### config.mk
export PLATFORM = ihp-sg13g2
export DESIGN_NAME = if_id_stage
export DESIGN_NICKNAME = d
export VERILOG_FILES = /design/src/rtl/if_id_stage.sv
export SDC_FILE = /design/constraint.sdc
export NUM_CORES = 1
export LEC_CHECK = 0
export BUFFER_PORTS_ARGS = -buffer_cell sg13g2_buf_2
export CORE_UTILIZATION = 25
export CTS_BUF_LIST = sg13g2_buf_16
export DETAILED_ROUTE_END_ITERATION = 8
export SETUP_SLACK_MARGIN = 0.02
export SLEW_MARGIN = 5
export SYNTH_ARGS = -nofsm -noshare
export SYNTH_HDL_FRONTEND = slang
export SYNTH_SLANG_ARGS = --single-unit
### constraint.sdc
create_clock -name clk -period 1.89 [get_ports clk]
set_clock_uncertainty 0.15 [all_clocks]
set_input_delay 0.189 -clock clk [delete_from_list [all_inputs] [get_ports clk]]
set_output_delay 0.189 -clock clk [all_outputs]
set_load 0.02 [all_outputs]
### src/rtl/if_id_stage.sv
// Fetch stage plus IF/ID pipeline register. It handles branch flush, hazard holds,
// memory-wait bubbles and a saturating bubble counter.
// Optional build macro IFID_DELAY_SLOT_EN: a branch redirects the PC but keeps the delay-slot fetch.
module if_id_stage #(
  parameter logic [15:0] RESET_PC  = 16'h0000,
  parameter logic [15:0] NOP_INSTR = 16'h0800
) (
  input  logic        clk,
  input  logic        rst,
  input  logic        IF_PCWrite,
  input  logic        IF_IFIDWrite,
  input  logic        IF_branchTaken,
  input  logic [15:0] IF_branchTarget,
  output logic [15:0] IF_imAddr,
  input  logic [15:0] IF_imData,
  input  logic        IF_imReady,
  output logic [15:0] IF_instruction_IFID,
  output logic [15:0] IF_PCplus1_IFID,
  output logic        IF_valid_IFID,
  output logic [15:0] IF_bubbleCount
);

`ifdef IFID_DELAY_SLOT_EN
  localparam bit FLUSH_ON_BRANCH = 1'b0;
`else
  localparam bit FLUSH_ON_BRANCH = 1'b1;
`endif

  typedef enum logic [1:0] {BOOT, RUN, MEMWAIT} state_t;

  state_t      state;
  logic [15:0] pc;
  logic [15:0] pc_inc;
  logic [15:0] cnt_sat;

  assign pc_inc    = pc + 16'd1;
  assign cnt_sat   = (IF_bubbleCount == 16'hFFFF) ? IF_bubbleCount : IF_bubbleCount + 16'd1;
  assign IF_imAddr = pc;

  // A bubble keeps IF_PCplus1_IFID; only the instruction and valid change.
  always_ff @(posedge clk or negedge rst) begin
    if (!rst) begin
      state               <= BOOT;
      pc                  <= RESET_PC;
      IF_instruction_IFID <= NOP_INSTR;
      IF_PCplus1_IFID     <= 16'h0000;
      IF_valid_IFID       <= 1'b0;
      IF_bubbleCount      <= 16'h0000;
    end else begin
      case (state)
        BOOT: begin
          IF_instruction_IFID <= NOP_INSTR;
          IF_valid_IFID       <= 1'b0;
          IF_bubbleCount      <= cnt_sat;
          state               <= RUN;
        end
        default: begin
          if (IF_branchTaken)
            pc <= IF_branchTarget;
          else if (!IF_PCWrite && IF_imReady)
            pc <= pc_inc;

          if (IF_branchTaken && FLUSH_ON_BRANCH) begin
            IF_instruction_IFID <= NOP_INSTR;
            IF_valid_IFID       <= 1'b0;
            IF_bubbleCount      <= cnt_sat;
          end else if (!IF_IFIDWrite) begin
            if (IF_imReady) begin
              IF_instruction_IFID <= IF_imData;
              IF_PCplus1_IFID     <= pc_inc;
              IF_valid_IFID       <= 1'b1;
            end else begin
              IF_instruction_IFID <= NOP_INSTR;
              IF_valid_IFID       <= 1'b0;
              IF_bubbleCount      <= cnt_sat;
            end
          end

          // A full hold freezes the FSM; otherwise memory readiness picks the state.
          if (IF_branchTaken)
            state <= RUN;
          else if (!(IF_PCWrite && IF_IFIDWrite))
            state <= IF_imReady ? RUN : MEMWAIT;
        end
      endcase
    end
  end

endmodule

==> results of run 1 <==
-- kinds of logic (layout without fill, tap and decap cells) --
family | after synthesis | count (layout) | synth area share [%]
DFF | 67 | 67 | 56.6
buffers and inverters | 47 | 214 | 4.91
muxes | 4 | 4 | 1.25
and+or+nand+nor | 108 | 108 | 16.7
xor gates and xnor gates | 20 | 20 | 5.01
AOI/OAI and AO/OA | 92 | 92 | 15.5
-- sequential cells by signal, summed over array words and instances (netlist names) --
name                 flops
IF_valid_IFID            1
state                    2
IF_instruction_IFID     16
IF_imAddr               16
IF_PCplus1_IFID         16
IF_bubbleCount          16
-- power by group through the flow --
| stage | clock, mW | combinational (mW) | sequential (mW) |
|---|---|---|---|
| after global routing | 1.94 | 0.888 | 2.44 |
| after CTS | 1.88 | 0.823 | 2.42 |
| after floorplan | 0 | 0.284 | 2.55 |
| after detailed placement | 0 | 0.806 | 2.43 |
| after global placement | 0 | 0.797 | 2.42 |
| final | 1.84 | 0.804 | 2.41 |
-- path summary, 6_finish.rpt --
check / from / to / slack (ps) / depth (start not counted)
hold / removal: IF_imData[13] / IF_instruction_IFID[13] / 10 / 3
setup / recovery: IF_bubbleCount[0] / IF_bubbleCount[13] / 340 / 5
setup reg to reg: IF_bubbleCount[0] / IF_bubbleCount[13] / 340 / 5
min in group asynchronous: rst / IF_imAddr[14] / 40 / 1
max in group asynchronous: rst / IF_imAddr[6] / 1020 / 4
hold reg to reg: IF_PCplus1_IFID[0] / IF_PCplus1_IFID[0] / 130 / 2
-- per-stage QoR --
| step | setup WS, ps | area (µm²) | instances |
|---|---|---|---|
| 4_1_cts | 346 | 7930 | 505 |
| 3_3_place_gp | 395 | 6900 | 463 |
| 5_1_grt | 186 | 7930 | 505 |
| 2_1_floorplan | 397 | 5800 | 338 |
| 3_5_place_dp | 348 | 6900 | 463 |
| 6_report | 344 | 7930 | 505 |
-- metal layers --
metal	vias up	track usage, %	routed length (µm)
Metal5	-	0	0
Metal4	0	0	127
Metal1	1543	-	-
Metal3	31	8.80	6320
Metal2	1322	13.2	7430
-- synthesized netlist by cell type, drive strengths merged --
cell type   n
dfrbpq     67
o21ai      35
inv        31
a21oi      26
a22oi      26
nand2      25
nor2       25
buf        16
xnor2      15
nand3      13
nand2b     11
and3        7
a21o        5
nor3        5
xor2        5
and2        4
mux2        4
nand4       4
nor4        4
nand3b      3
nor2b       2
or2         2
and4        1
or3         1
or4         1
-- area by class of cell --
cell class | count | share of cell area, %
Clock buffer | 17 | 9.72
Clock inverter | 13 | 0.892
Inverter | 31 | 2.13
Multi-Input combinational cell | 224 | 28.1
Sequential cell | 67 | 41.4
Timing Repair Buffer | 153 | 17.8
-- critical path, stage by stage (launching register included) --
cell and delay [ps]:
sg13g2_dfrbpq_1 220, sg13g2_and3_1 150, sg13g2_nand4_1 210, sg13g2_nor4_1 410
sg13g2_nand3_1 180, sg13g2_xnor2_1 110
==> flow_results.xml, run 1 <==
<?xml version="1.0" encoding="UTF-8"?>
<metrics>
  <group name="cells_and_area">
    <metric name="final_standard_cell_utilization_of_the_core" unit="%">35.5</metric>
    <metric name="syn_to_final_growth" unit="%">36.9</metric>
    <metric name="final_cell_mix" unit="">sg13g2_buf_2 (106), sg13g2_dfrbpq_1 (67), sg13g2_inv_1 (44), sg13g2_o21ai_1 (35), sg13g2_buf_1 (35)</metric>
    <metric name="leading_cell_type_in_the_layout_fill_and_taps_excluded" unit="">sg13g2_buf_2</metric>
    <metric name="antenna_cells_inserted" unit="">0</metric>
    <metric name="layout.area.seq" unit="µm²">3280</metric>
    <metric name="multi_input_comb_area" unit="µm²">2230</metric>
    <metric name="num-nets-final" unit="">532</metric>
    <metric name="share_of_final_layout_standard_cells_stronger_than_drive_strength_1" unit="%">24.8</metric>
    <metric name="fill_cells" unit="">1445</metric>
  </group>
  <group name="cts">
    <metric name="tritoncts.num_buffers" unit="">17</metric>
    <metric name="htree_levels" unit="">4</metric>
    <metric name="cts_tree" unit="">built</metric>
    <metric name="cts_root_buf" unit="">sg13g2_buf_16</metric>
    <metric name="maximum_clock_insertion_buffer_count" unit="">2</metric>
    <metric name="path_clk_slew" unit="ps">20</metric>
    <metric name="cts.sinks" unit="">67</metric>
    <metric name="clkLatencyLatePin" unit="ps">210</metric>
    <metric name="postCtsResizedCells" unit="">0</metric>
    <metric name="cts_hold_repair.buffers" unit="">12</metric>
    <metric name="postCtsSetupRepairBufs" unit="">0</metric>
  </group>
  <group name="synth">
    <metric name="mappedNetlistArea" unit="µm²">5800</metric>
    <metric name="yosys_register_bits" unit="">67</metric>
    <metric name="synthesis.area_per_instance" unit="µm²">17.2</metric>
    <metric name="post_synth_num_cell_types" unit="">26</metric>
    <metric name="synth_top_cells_by_area" unit="">sg13g2_dfrbpq_1 (57%), sg13g2_o21ai_1 (5.5%), sg13g2_a22oi_1 (4.9%), sg13g2_a21oi_1 (4.1%), sg13g2_xnor2_1 (3.8%)</metric>
    <metric name="yosysSeqAreaShare" unit="%">56.6</metric>
    <metric name="synth_top_area_share" unit="%">56.6</metric>
    <metric name="yosysTopAreaCell" unit="">sg13g2_dfrbpq_1</metric>
    <metric name="synth_warnings" unit="">1</metric>
    <metric name="synth_cells" unit="">338</metric>
    <metric name="syn_nets" unit="">376</metric>
  </group>
  <group name="worst_setup_path">
    <metric name="worst_ep_required_time" unit="ps">1840</metric>
    <metric name="setup.worst_path.end_class" unit="">register</metric>
    <metric name="critPathMaxFanout" unit="">5</metric>
    <metric name="startpoint_type" unit="">register</metric>
    <metric name="critical_path_class" unit="">reg -&gt; reg</metric>
    <metric name="timing.critical_path.arrival" unit="ps">1490</metric>
  </group>
  <group name="routing">
    <metric name="drcViolationCount" unit="">0</metric>
    <metric name="detail-route-antenna-nets" unit="">0</metric>
    <metric name="route.detailed.wl_per_inst" unit="µm">27.5</metric>
    <metric name="post_drt_via_cell_ratio" unit="">5.73</metric>
    <metric name="drt_iter0_markers" unit="">147</metric>
    <metric name="totalWireLength" unit="mm">13.9</metric>
    <metric name="via_count" unit="">2896</metric>
    <metric name="drt_pre_antenna_iters" unit="">4</metric>
  </group>
  <group name="status">
    <metric name="failed_checks" unit="">max-fanout violations</metric>
    <metric name="outcome" unit="">complete, but fails checks</metric>
  </group>
  <group name="pwr">
    <metric name="power_report.internal_total" unit="mW">3.90</metric>
    <metric name="net-switching-power" unit="mW">1.15</metric>
    <metric name="pwr-share-comb" unit="%">15.9</metric>
    <metric name="ir_drop" unit="V">0.00518</metric>
    <metric name="share_clk_of_total_power" unit="%">36.4</metric>
    <metric name="p_leak" unit="nW">954</metric>
    <metric name="power.density" unit="nW/µm²">637</metric>
    <metric name="finalPower" unit="mW">5.06</metric>
    <metric name="proportion_of_total_power_due_to_net_switching" unit="%">22.8</metric>
    <metric name="power_frac_seq" unit="%">47.7</metric>
  </group>
  <group name="floorplanning">
    <metric name="floorplan.rows" unit="">39</metric>
    <metric name="dieHeight" unit="µm">187</metric>
    <metric name="tap-cell-count" unit="">0</metric>
    <metric name="design.core.area" unit="µm²">22400</metric>
    <metric name="fp.dieW" unit="µm">187</metric>
    <metric name="floorplan.die_area" unit="µm²">35100</metric>
    <metric name="initial_core_util" unit="%">25.9</metric>
    <metric name="ioPinCount" unit="">103</metric>
  </group>
  <group name="timing">
    <metric name="grt_setup_unrepaired" unit="">false</metric>
    <metric name="worst_hold_margin" unit="ps">14.7</metric>
    <metric name="fin_tns_setup" unit="ps">0</metric>
    <metric name="fanout_violations" unit="">1</metric>
    <metric name="slew_violations" unit="">0</metric>
    <metric name="timing_hold_violations_final" unit="">0</metric>
    <metric name="maxSlewHeadroom" unit="%">83.8</metric>
    <metric name="timing.final.setup_violations" unit="">0</metric>
    <metric name="finalCriticalPeriod" unit="ps">1550</metric>
    <metric name="fin_crit_share" unit="%">81.8</metric>
    <metric name="timing.fmax" unit="MHz">647</metric>
    <metric name="worst-slew-pin-transition" unit="ps">406</metric>
  </group>
  <group name="grt">
    <metric name="number_of_antenna_violations_at_the_first_check_in_global_routing" unit="">0</metric>
    <metric name="track_usage" unit="%">5.38</metric>
    <metric name="global_route_wire_length_before_repair" unit="mm">21.3</metric>
    <metric name="globalRoute.totalOverflow" unit="">0</metric>
    <metric name="grt_max_degree" unit="">17</metric>
    <metric name="first_global_vias" unit="">3038</metric>
  </group>
  <group name="place">
    <metric name="place.port_buffers" unit="">102</metric>
    <metric name="hpwl" unit="mm">10.8</metric>
    <metric name="gp_congestion" unit="">0.550</metric>
  </group>
  <group name="job">
    <metric name="maxCapViolCount" unit="">0</metric>
  </group>
  <group name="hold_path">
    <metric name="min-delay-path-class" unit="">in -&gt; reg</metric>
  </group>
</metrics>
Power figures use the tool's default switching activity.
==> inputs of run 2 (changes only) <==
Clock period 1.89 ns to 1.55 ns, I/O delays scaled along.
==> run 2 against run 1 <==
  * First-iteration DRC count is 16% higher
  * Sequential share of layout area down 0.78 points
  * Critical path depth grew 1
  * Combinational power up 26%
  * Setup slack got worse by 240 ps
  * Highest routed layer unchanged
  * Sequential power up 22%
  * Utilization up 0.68 points
  * Critical endpoint is now IF_bubbleCount[5]
  * The run still ends with max-fanout violations unresolved
  * Clock power increased by 22%
  * Register-to-register slack worse by 190 ps
  * Global-route usage hardly changed
  * Via count increased by 1.7%
==> flow_results.xml, run 2 (synthesis results as in run 1) <==
<?xml version="1.0" encoding="UTF-8"?>
<metrics>
  <group name="status">
    <metric name="outcome" unit="">complete, but fails checks</metric>
    <metric name="failed_checks" unit="">max-fanout violations</metric>
  </group>
  <group name="worst_setup_path">
    <metric name="critical_path.slowest_cell" unit="">sg13g2_dlygate4sd3_1</metric>
    <metric name="critical_path_class" unit="">in -&gt; reg</metric>
    <metric name="cp_cell_sequence" unit="">dlygate4sd3_1, buf_2, nor3_1, nor2b_1, nand3_1, mux2_1</metric>
    <metric name="critPathMaxFanout" unit="">6</metric>
    <metric name="delay_of_the_slowest_cell_on_the_worst_path" unit="ps">360</metric>
    <metric name="timing.critical_path.arrival" unit="ps">1390</metric>
    <metric name="worst_ep_required_time" unit="ps">1490</metric>
    <metric name="startpoint_type" unit="">input pin</metric>
    <metric name="setup.worst_path.end_class" unit="">register</metric>
  </group>
  <group name="grt">
    <metric name="number_of_antenna_violations_at_the_first_check_in_global_routing" unit="">0</metric>
    <metric name="first_global_vias" unit="">3079</metric>
    <metric name="globalRoute.totalOverflow" unit="">0</metric>
    <metric name="grt_max_degree" unit="">17</metric>
    <metric name="track_usage" unit="%">5.40</metric>
    <metric name="global_route_wire_length_before_repair" unit="mm">21.2</metric>
  </group>
  <group name="routing">
    <metric name="detail-route-antenna-nets" unit="">0</metric>
    <metric name="routed_metal3_length" unit="mm">6.41</metric>
    <metric name="drt_pre_antenna_iters" unit="">4</metric>
    <metric name="totalWireLength" unit="mm">13.8</metric>
    <metric name="metal4_length" unit="µm">218</metric>
    <metric name="route.detailed.wl_per_inst" unit="µm">26.8</metric>
    <metric name="post_drt_via_cell_ratio" unit="">5.71</metric>
    <metric name="detail_route.wirelength.metal2" unit="mm">7.21</metric>
    <metric name="drcViolationCount" unit="">0</metric>
    <metric name="drt_iter0_markers" unit="">170</metric>
    <metric name="via_count" unit="">2944</metric>
  </group>
  <group name="timing">
    <metric name="timing_hold_violations_final" unit="">0</metric>
    <metric name="grt_setup_unrepaired" unit="">false</metric>
    <metric name="fin_crit_share" unit="%">93.5</metric>
    <metric name="timing.final.setup_violations" unit="">0</metric>
    <metric name="worst-slew-pin-transition" unit="ps">360</metric>
    <metric name="timing.fmax" unit="MHz">690</metric>
    <metric name="finalCriticalPeriod" unit="ps">1450</metric>
    <metric name="fin_tns_setup" unit="ps">0</metric>
    <metric name="fanout_violations" unit="">1</metric>
    <metric name="post-route-worst-setup-slack" unit="ps">101</metric>
    <metric name="maxSlewHeadroom" unit="%">85.6</metric>
    <metric name="slew_violations" unit="">0</metric>
  </group>
  <group name="pwr">
    <metric name="power.density" unit="nW/µm²">764</metric>
    <metric name="p_leak" unit="nW">952</metric>
    <metric name="proportion_of_total_power_due_to_net_switching" unit="%">22.7</metric>
    <metric name="power_report.internal_total" unit="mW">4.78</metric>
    <metric name="power_frac_seq" unit="%">47.5</metric>
    <metric name="net-switching-power" unit="mW">1.40</metric>
    <metric name="share_clk_of_total_power" unit="%">36.2</metric>
    <metric name="pwr-share-comb" unit="%">16.3</metric>
    <metric name="ir_drop" unit="V">0.00785</metric>
  </group>
  <group name="cts">
    <metric name="clkLatencyLatePin" unit="ps">210</metric>
    <metric name="cts_tree" unit="">built</metric>
    <metric name="maximum_clock_insertion_buffer_count" unit="">2</metric>
    <metric name="tritoncts.num_buffers" unit="">17</metric>
    <metric name="cts_root_buf" unit="">sg13g2_buf_16</metric>
    <metric name="cts.sinks" unit="">67</metric>
    <metric name="htree_levels" unit="">4</metric>
    <metric name="path_clk_slew" unit="ps">20</metric>
  </group>
  <group name="floorplanning">
    <metric name="floorplan.rows" unit="">39</metric>
    <metric name="initial_core_util" unit="%">25.9</metric>
    <metric name="fp.dieW" unit="µm">187</metric>
    <metric name="dieHeight" unit="µm">187</metric>
    <metric name="design.core.area" unit="µm²">22400</metric>
    <metric name="tap-cell-count" unit="">0</metric>
    <metric name="floorplan.die_area" unit="µm²">35100</metric>
    <metric name="ioPinCount" unit="">103</metric>
  </group>
  <group name="job">
    <metric name="maxCapViolCount" unit="">0</metric>
  </group>
  <group name="hold_path">
    <metric name="min-delay-path-class" unit="">in -&gt; reg</metric>
  </group>
  <group name="cells_and_area">
    <metric name="final_cell_mix" unit="">sg13g2_buf_2 (107), sg13g2_dfrbpq_1 (67), sg13g2_inv_1 (44), sg13g2_buf_1 (39), sg13g2_o21ai_1 (35)</metric>
    <metric name="num-nets-final" unit="">543</metric>
    <metric name="antenna_cells_inserted" unit="">0</metric>
    <metric name="share_of_final_layout_standard_cells_stronger_than_drive_strength_1" unit="%">25.0</metric>
    <metric name="syn_to_final_growth" unit="%">39.5</metric>
    <metric name="fill_cells" unit="">1410</metric>
    <metric name="layout.area.seq" unit="µm²">3280</metric>
    <metric name="leading_cell_type_in_the_layout_fill_and_taps_excluded" unit="">sg13g2_buf_2</metric>
    <metric name="multi_input_comb_area" unit="µm²">2240</metric>
  </group>
  <group name="place">
    <metric name="place.port_buffers" unit="">102</metric>
    <metric name="hpwl" unit="mm">10.7</metric>
    <metric name="preCtsSetupSlack" unit="ps">116</metric>
    <metric name="gp_congestion" unit="">0.542</metric>
  </group>
</metrics>
==> run 2: changes by cell type in the layout (fill, tap and decap cells not counted) <==
cell and delta:
sg13g2_nor3_1 -1, sg13g2_and2_1 -1, sg13g2_buf_2 +1, sg13g2_dlygate4sd3_1 +5, sg13g2_and2_2 +1, sg13g2_buf_8 +1
sg13g2_nor3_2 +1, sg13g2_buf_1 +4
==> run 2: layer usage <==
metal   track usage, %  up-vias  part of all wire [%]
Metal1               -     1571                     -
Metal2            12.9     1340                    52
Metal3            9.09       33                    46
Metal4          0.0504        0                   1.6
Metal5               0        -                     0
==> run 2: final cells by class <==
cell class	count	area share, %
Sequential cell	67	40.6
Multi-Input combinational cell	224	27.7
Timing Repair Buffer	164	19.2
Clock buffer	17	9.54
Inverter	31	2.09
Clock inverter	13	0.875
==> run 2: final timing paths <==
| path | depth (start not counted) | to | slack [ps] | start |
|---|---|---|---|---|
| worst max register to register | 7 | IF_imAddr[14] | 150 | IF_imAddr[5] |
| worst max-delay path | 6 | IF_bubbleCount[5] | 100 | IF_branchTaken |
| worst min-delay path | 3 | state[0] | 20 | IF_PCWrite |
| max in group asynchronous | 3 | IF_PCplus1_IFID[5] | 780 | rst |
| worst min register to register | 2 | IF_PCplus1_IFID[15] | 130 | IF_PCplus1_IFID[15] |
| min in group asynchronous | 1 | IF_PCplus1_IFID[13] | 70 | rst |
==> run 2: per-stage QoR <==
step	hold WS (ps)	instance area [µm²]	utilization (%)	power [mW]	instances
3_5_place_dp	129	6940	31.1	3.95	468
3_3_place_gp	124	6940	31.1	3.93	468
5_1_grt	18.1	8090	36.2	6.44	516
6_report	24.8	8090	36.2	6.18	516
4_1_cts	5.78	8060	36.1	6.25	515
2_1_floorplan	86.3	5800	-	3.45	338
==> run 2: timing repair <==
action,CTS,global route
setup buffers,0,1
setup endpoints to repair,0,9
resized for setup,0,5
endpoints found under the hold margin,17,0
hold buffers,17,0
==> run 2: power by group through the flow <==
stage | registers, mW | clock network [mW] | logic, mW
2_1_floorplan | 3.11 | 0 | 0.346
3_3_place_gp | 2.94 | 0 | 0.984
3_5_place_dp | 2.95 | 0 | 0.993
4_1_cts | 2.94 | 2.28 | 1.02
5_1_grt | 2.97 | 2.36 | 1.11
6_report | 2.94 | 2.24 | 1.01
==> run 2: worst max-delay path: cells and delay by family <==
kind	cells	cell delay, ps
buffers and inverters	2	470
muxes	1	160
and+or+nand+nor	3	590
==> inputs of run 3 (changes only) <==
Settings changed: ABC_AREA from default to 1, SKIP_LAST_GASP from default to 1.
==> run 3 against run 2 <==
  * The flow finishes with violations (max-fanout violations, negative setup slack)
  * Global-route usage rose by 0.13 points
  * Sequential share of layout area fell by 2.1 points
  * Die area fell by 0.97%
  * Area after synthesis fell by 1.2%
  * Sequential power barely moved
  * Via count fell by 0.34%
  * Register-to-register slack got worse by 300 ps
  * Critical path depth rose by 10
  * Combinational power rose by 29%
  * Setup slack got worse by 250 ps
==> flow_results.xml, run 3 <==
<?xml version="1.0" encoding="UTF-8"?>
<metrics>
  <group name="synth">
    <metric name="synth_mux_area_share" unit="%">4.81</metric>
    <metric name="post_synth_num_cell_types" unit="">24</metric>
    <metric name="synthMostInstantiatedCell" unit="">sg13g2_dfrbpq_1</metric>
    <metric name="synthesis.area_per_instance" unit="µm²">17.1</metric>
    <metric name="main_combinational_cell_family_by_area_after_synthesis" unit="">simple AND/OR/NAND/NOR gates</metric>
    <metric name="ys_top_cells_by_count" unit="">sg13g2_dfrbpq_1 (67), sg13g2_inv_1 (53), sg13g2_nand2_1 (46)</metric>
    <metric name="synth_top_area_share" unit="%">57.3</metric>
    <metric name="synth_compound_gate_area_share" unit="%">11.7</metric>
    <metric name="synth_top_cells_by_area" unit="">sg13g2_dfrbpq_1 (57%), sg13g2_nand2_1 (5.8%), sg13g2_o21ai_1 (5.7%), sg13g2_inv_1 (5.0%), sg13g2_mux2_1 (4.1%)</metric>
    <metric name="post_synth_xor_area_fraction" unit="%">5.07</metric>
    <metric name="syn_nets" unit="">372</metric>
    <metric name="synth_warnings" unit="">1</metric>
    <metric name="yosysSeqAreaShare" unit="%">57.3</metric>
    <metric name="synth_cells" unit="">334</metric>
    <metric name="synth_ff_type" unit="">sg13g2_dfrbpq_1</metric>
    <metric name="yosysTopAreaCell" unit="">sg13g2_dfrbpq_1</metric>
    <metric name="yosys_register_bits" unit="">67</metric>
    <metric name="mappedNetlistArea" unit="µm²">5730</metric>
    <metric name="synth_simple_gate_area_share" unit="%">14.1</metric>
  </group>
  <group name="cts">
    <metric name="htree_levels" unit="">4</metric>
    <metric name="cts_tree" unit="">built</metric>
    <metric name="cts_root_buf" unit="">sg13g2_buf_16</metric>
    <metric name="path_clk_slew" unit="ps">20</metric>
    <metric name="maximum_clock_insertion_buffer_count" unit="">2</metric>
    <metric name="clkLatencyLatePin" unit="ps">220</metric>
    <metric name="cts.sinks" unit="">67</metric>
    <metric name="tritoncts.num_buffers" unit="">17</metric>
  </group>
  <group name="routing">
    <metric name="detail-route-antenna-nets" unit="">0</metric>
    <metric name="totalWireLength" unit="mm">13.8</metric>
    <metric name="via_count" unit="">2934</metric>
    <metric name="route.detailed.wl_per_inst" unit="µm">23.9</metric>
    <metric name="post_drt_via_cell_ratio" unit="">5.07</metric>
    <metric name="drcViolationCount" unit="">0</metric>
    <metric name="drt_iter0_markers" unit="">88</metric>
    <metric name="drt_pre_antenna_iters" unit="">4</metric>
  </group>
  <group name="worst_setup_path">
    <metric name="timing.critical_path.arrival" unit="ps">1650</metric>
    <metric name="startpoint_type" unit="">register</metric>
    <metric name="critical_path_class" unit="">reg -&gt; reg</metric>
    <metric name="timing.reg2reg.worst_path_depth" unit="">16</metric>
    <metric name="worst_ep_required_time" unit="ps">1500</metric>
    <metric name="worst-r2r-setup-slack" unit="ps">-150</metric>
    <metric name="r2r-end" unit="">IF_bubbleCount[14]</metric>
    <metric name="setup.worst_path.end_class" unit="">register</metric>
    <metric name="worstReg2RegStart" unit="">IF_bubbleCount[0]</metric>
    <metric name="critPathMaxFanout" unit="">2</metric>
  </group>
  <group name="pwr">
    <metric name="power_report.internal_total" unit="mW">5.01</metric>
    <metric name="net-switching-power" unit="mW">1.48</metric>
    <metric name="pwr-share-comb" unit="%">20.0</metric>
    <metric name="share_clk_of_total_power" unit="%">34.4</metric>
    <metric name="proportion_of_total_power_due_to_net_switching" unit="%">22.8</metric>
    <metric name="power.density" unit="nW/µm²">760</metric>
    <metric name="ir_drop" unit="V">0.00762</metric>
    <metric name="p_leak" unit="nW">912</metric>
    <metric name="power_frac_seq" unit="%">45.6</metric>
  </group>
  <group name="status">
    <metric name="outcome" unit="">complete, but fails checks</metric>
    <metric name="failed_checks" unit="">max-fanout violations, negative setup slack</metric>
  </group>
  <group name="cells_and_area">
    <metric name="share_of_final_layout_standard_cells_stronger_than_drive_strength_1" unit="%">29.0</metric>
    <metric name="antenna_cells_inserted" unit="">0</metric>
    <metric name="leading_cell_type_in_the_layout_fill_and_taps_excluded" unit="">sg13g2_buf_2</metric>
    <metric name="final_cell_mix" unit="">sg13g2_buf_2 (114), sg13g2_buf_1 (93), sg13g2_inv_1 (65), sg13g2_dfrbpq_1 (61), sg13g2_nand2_1 (38)</metric>
    <metric name="final_standard_cell_utilization_of_the_core" unit="%">38.5</metric>
    <metric name="num-nets-final" unit="">604</metric>
    <metric name="syn_to_final_growth" unit="%">49.2</metric>
  </group>
  <group name="place">
    <metric name="hpwl" unit="mm">10.1</metric>
    <metric name="gp_congestion" unit="">0.521</metric>
    <metric name="place.port_buffers" unit="">102</metric>
    <metric name="preCtsSetupSlack" unit="ps">-146</metric>
  </group>
  <group name="hold_path">
    <metric name="min-delay-path-class" unit="">in -&gt; reg</metric>
    <metric name="hold-path-cell-count" unit="">3</metric>
    <metric name="hold_path_startpoint" unit="">IF_branchTarget[6]</metric>
    <metric name="whs_endpoint" unit="">IF_imAddr[6]</metric>
  </group>
  <group name="grt">
    <metric name="number_of_antenna_violations_at_the_first_check_in_global_routing" unit="">0</metric>
    <metric name="grt_max_degree" unit="">17</metric>
    <metric name="globalRoute.totalOverflow" unit="">0</metric>
    <metric name="first_global_vias" unit="">3076</metric>
    <metric name="global_route_wire_length_before_repair" unit="mm">21.2</metric>
    <metric name="track_usage" unit="%">5.53</metric>
  </group>
  <group name="job">
    <metric name="maxCapViolCount" unit="">0</metric>
  </group>
  <group name="timing">
    <metric name="fin_crit_share" unit="%">110</metric>
    <metric name="worst-slew-pin-transition" unit="ps">232</metric>
    <metric name="worst_hold_margin" unit="ps">24.4</metric>
    <metric name="grt_setup_unrepaired" unit="">true</metric>
    <metric name="post-route-worst-setup-slack" unit="ps">-151</metric>
    <metric name="timing.fmax" unit="MHz">588</metric>
    <metric name="finalCriticalPeriod" unit="ps">1700</metric>
    <metric name="timing.final.setup_violations" unit="">21</metric>
    <metric name="fanout_violations" unit="">1</metric>
    <metric name="maxSlewHeadroom" unit="%">90.7</metric>
    <metric name="slew_violations" unit="">0</metric>
    <metric name="fin_tns_setup" unit="ps">-2230</metric>
    <metric name="timing_hold_violations_final" unit="">0</metric>
  </group>
  <group name="floorplanning">
    <metric name="design.core.area" unit="µm²">22200</metric>
    <metric name="tap-cell-count" unit="">0</metric>
    <metric name="floorplan.die_area" unit="µm²">34700</metric>
    <metric name="ioPinCount" unit="">103</metric>
    <metric name="fp.dieW" unit="µm">186</metric>
    <metric name="initial_core_util" unit="%">25.8</metric>
    <metric name="dieHeight" unit="µm">186</metric>
    <metric name="floorplan.rows" unit="">39</metric>
  </group>
</metrics>
## run 3: cell count changes after synthesis, moves of 7 or more
cell / delta
sg13g2_mux2_1: +9
sg13g2_inv_1: +22
sg13g2_and3_1: -7
sg13g2_nand2b_1: -9
sg13g2_a22oi_1: -17
sg13g2_nand2_1: +21
sg13g2_nor2_1: -14
## run 3: routing by layer
metal | global-route usage, % | wire length, µm | part of all wire (%)
Metal2 | 14.3 | 7910 | 57
Metal5 | 0 | 0 | 0
Metal4 | 0.103 | 242 | 1.7
Metal3 | 8.34 | 5700 | 41
## run 3: logic make-up after synthesis
kind of cell	after synthesis
buffers and inverters	66
xor gates and xnor gates	20
DFF	67
AOI/OAI and AO/OA	71
muxes	15
and+or+nand+nor	95
## run 3: cell type report
class | instances | area [µm²]
Clock buffer | 17 | 771
Clock inverter | 15 | 81.6
Inverter | 53 | 294
Timing Repair Buffer | 226 | 2020
Fill cell | 1418 | 13700
Multi-Input combinational cell | 201 | 2080
Sequential cell | 67 | 3290
## run 3: worst max-delay path, cell delays in order, from the launching register on
cell and delay, ps:
sg13g2_dfrbpq_2 180, sg13g2_nand3_1 100, sg13g2_buf_1 90, sg13g2_nor2_2 60, sg13g2_nand4_1 120, sg13g2_nor2b_1 120
sg13g2_nand2_2 80, sg13g2_nor2b_2 70, sg13g2_nand2_2 60, sg13g2_nor2_2 70, sg13g2_nand2_2 60, sg13g2_nor2b_2 70
sg13g2_buf_1 80, sg13g2_buf_2 70, sg13g2_nand3_1 90, sg13g2_nor2_1 80, sg13g2_nor2_1 40
## run 3: timing repair
action	CTS	global route
resized for setup	7	8
hold buffers	16	0
endpoints found under the hold margin	16	0
endpoints found under the setup margin	21	34
pin swaps	13	15
setup buffers	39	17
## run 3: worst max path at each step
stage / from / to / slack (ps)
after global placement: IF_imAddr[1] / IF_imAddr[14] / -70
after floorplan: IF_imAddr[0] / IF_imAddr[14] / -190
after detailed placement: IF_bubbleCount[1] / IF_bubbleCount[1] / -150
after global routing: IF_bubbleCount[0] / IF_bubbleCount[14] / -270
final: IF_bubbleCount[0] / IF_bubbleCount[14] / -150
after CTS: IF_bubbleCount[0] / IF_bubbleCount[0] / -100
## run 3: through the flow
stage | area [µm²] | instances | total power, mW
2_1_floorplan | 5750 | 334 | 3.60
3_3_place_gp | 7050 | 485 | 4.12
3_5_place_dp | 7050 | 485 | 4.15
4_1_cts | 8470 | 571 | 6.54
5_1_grt | 8550 | 579 | 6.79
6_report | 8550 | 579 | 6.50
## run 3: power by group through the flow
stage / clock, mW / sequential (mW) / combinational [mW]
6_report: 2.23 / 2.96 / 1.30
5_1_grt: 2.35 / 3.00 / 1.43
4_1_cts: 2.28 / 2.96 / 1.29
3_5_place_dp: 0 / 2.98 / 1.17
3_3_place_gp: 0 / 2.97 / 1.15
2_1_floorplan: 0 / 3.19 / 0.404
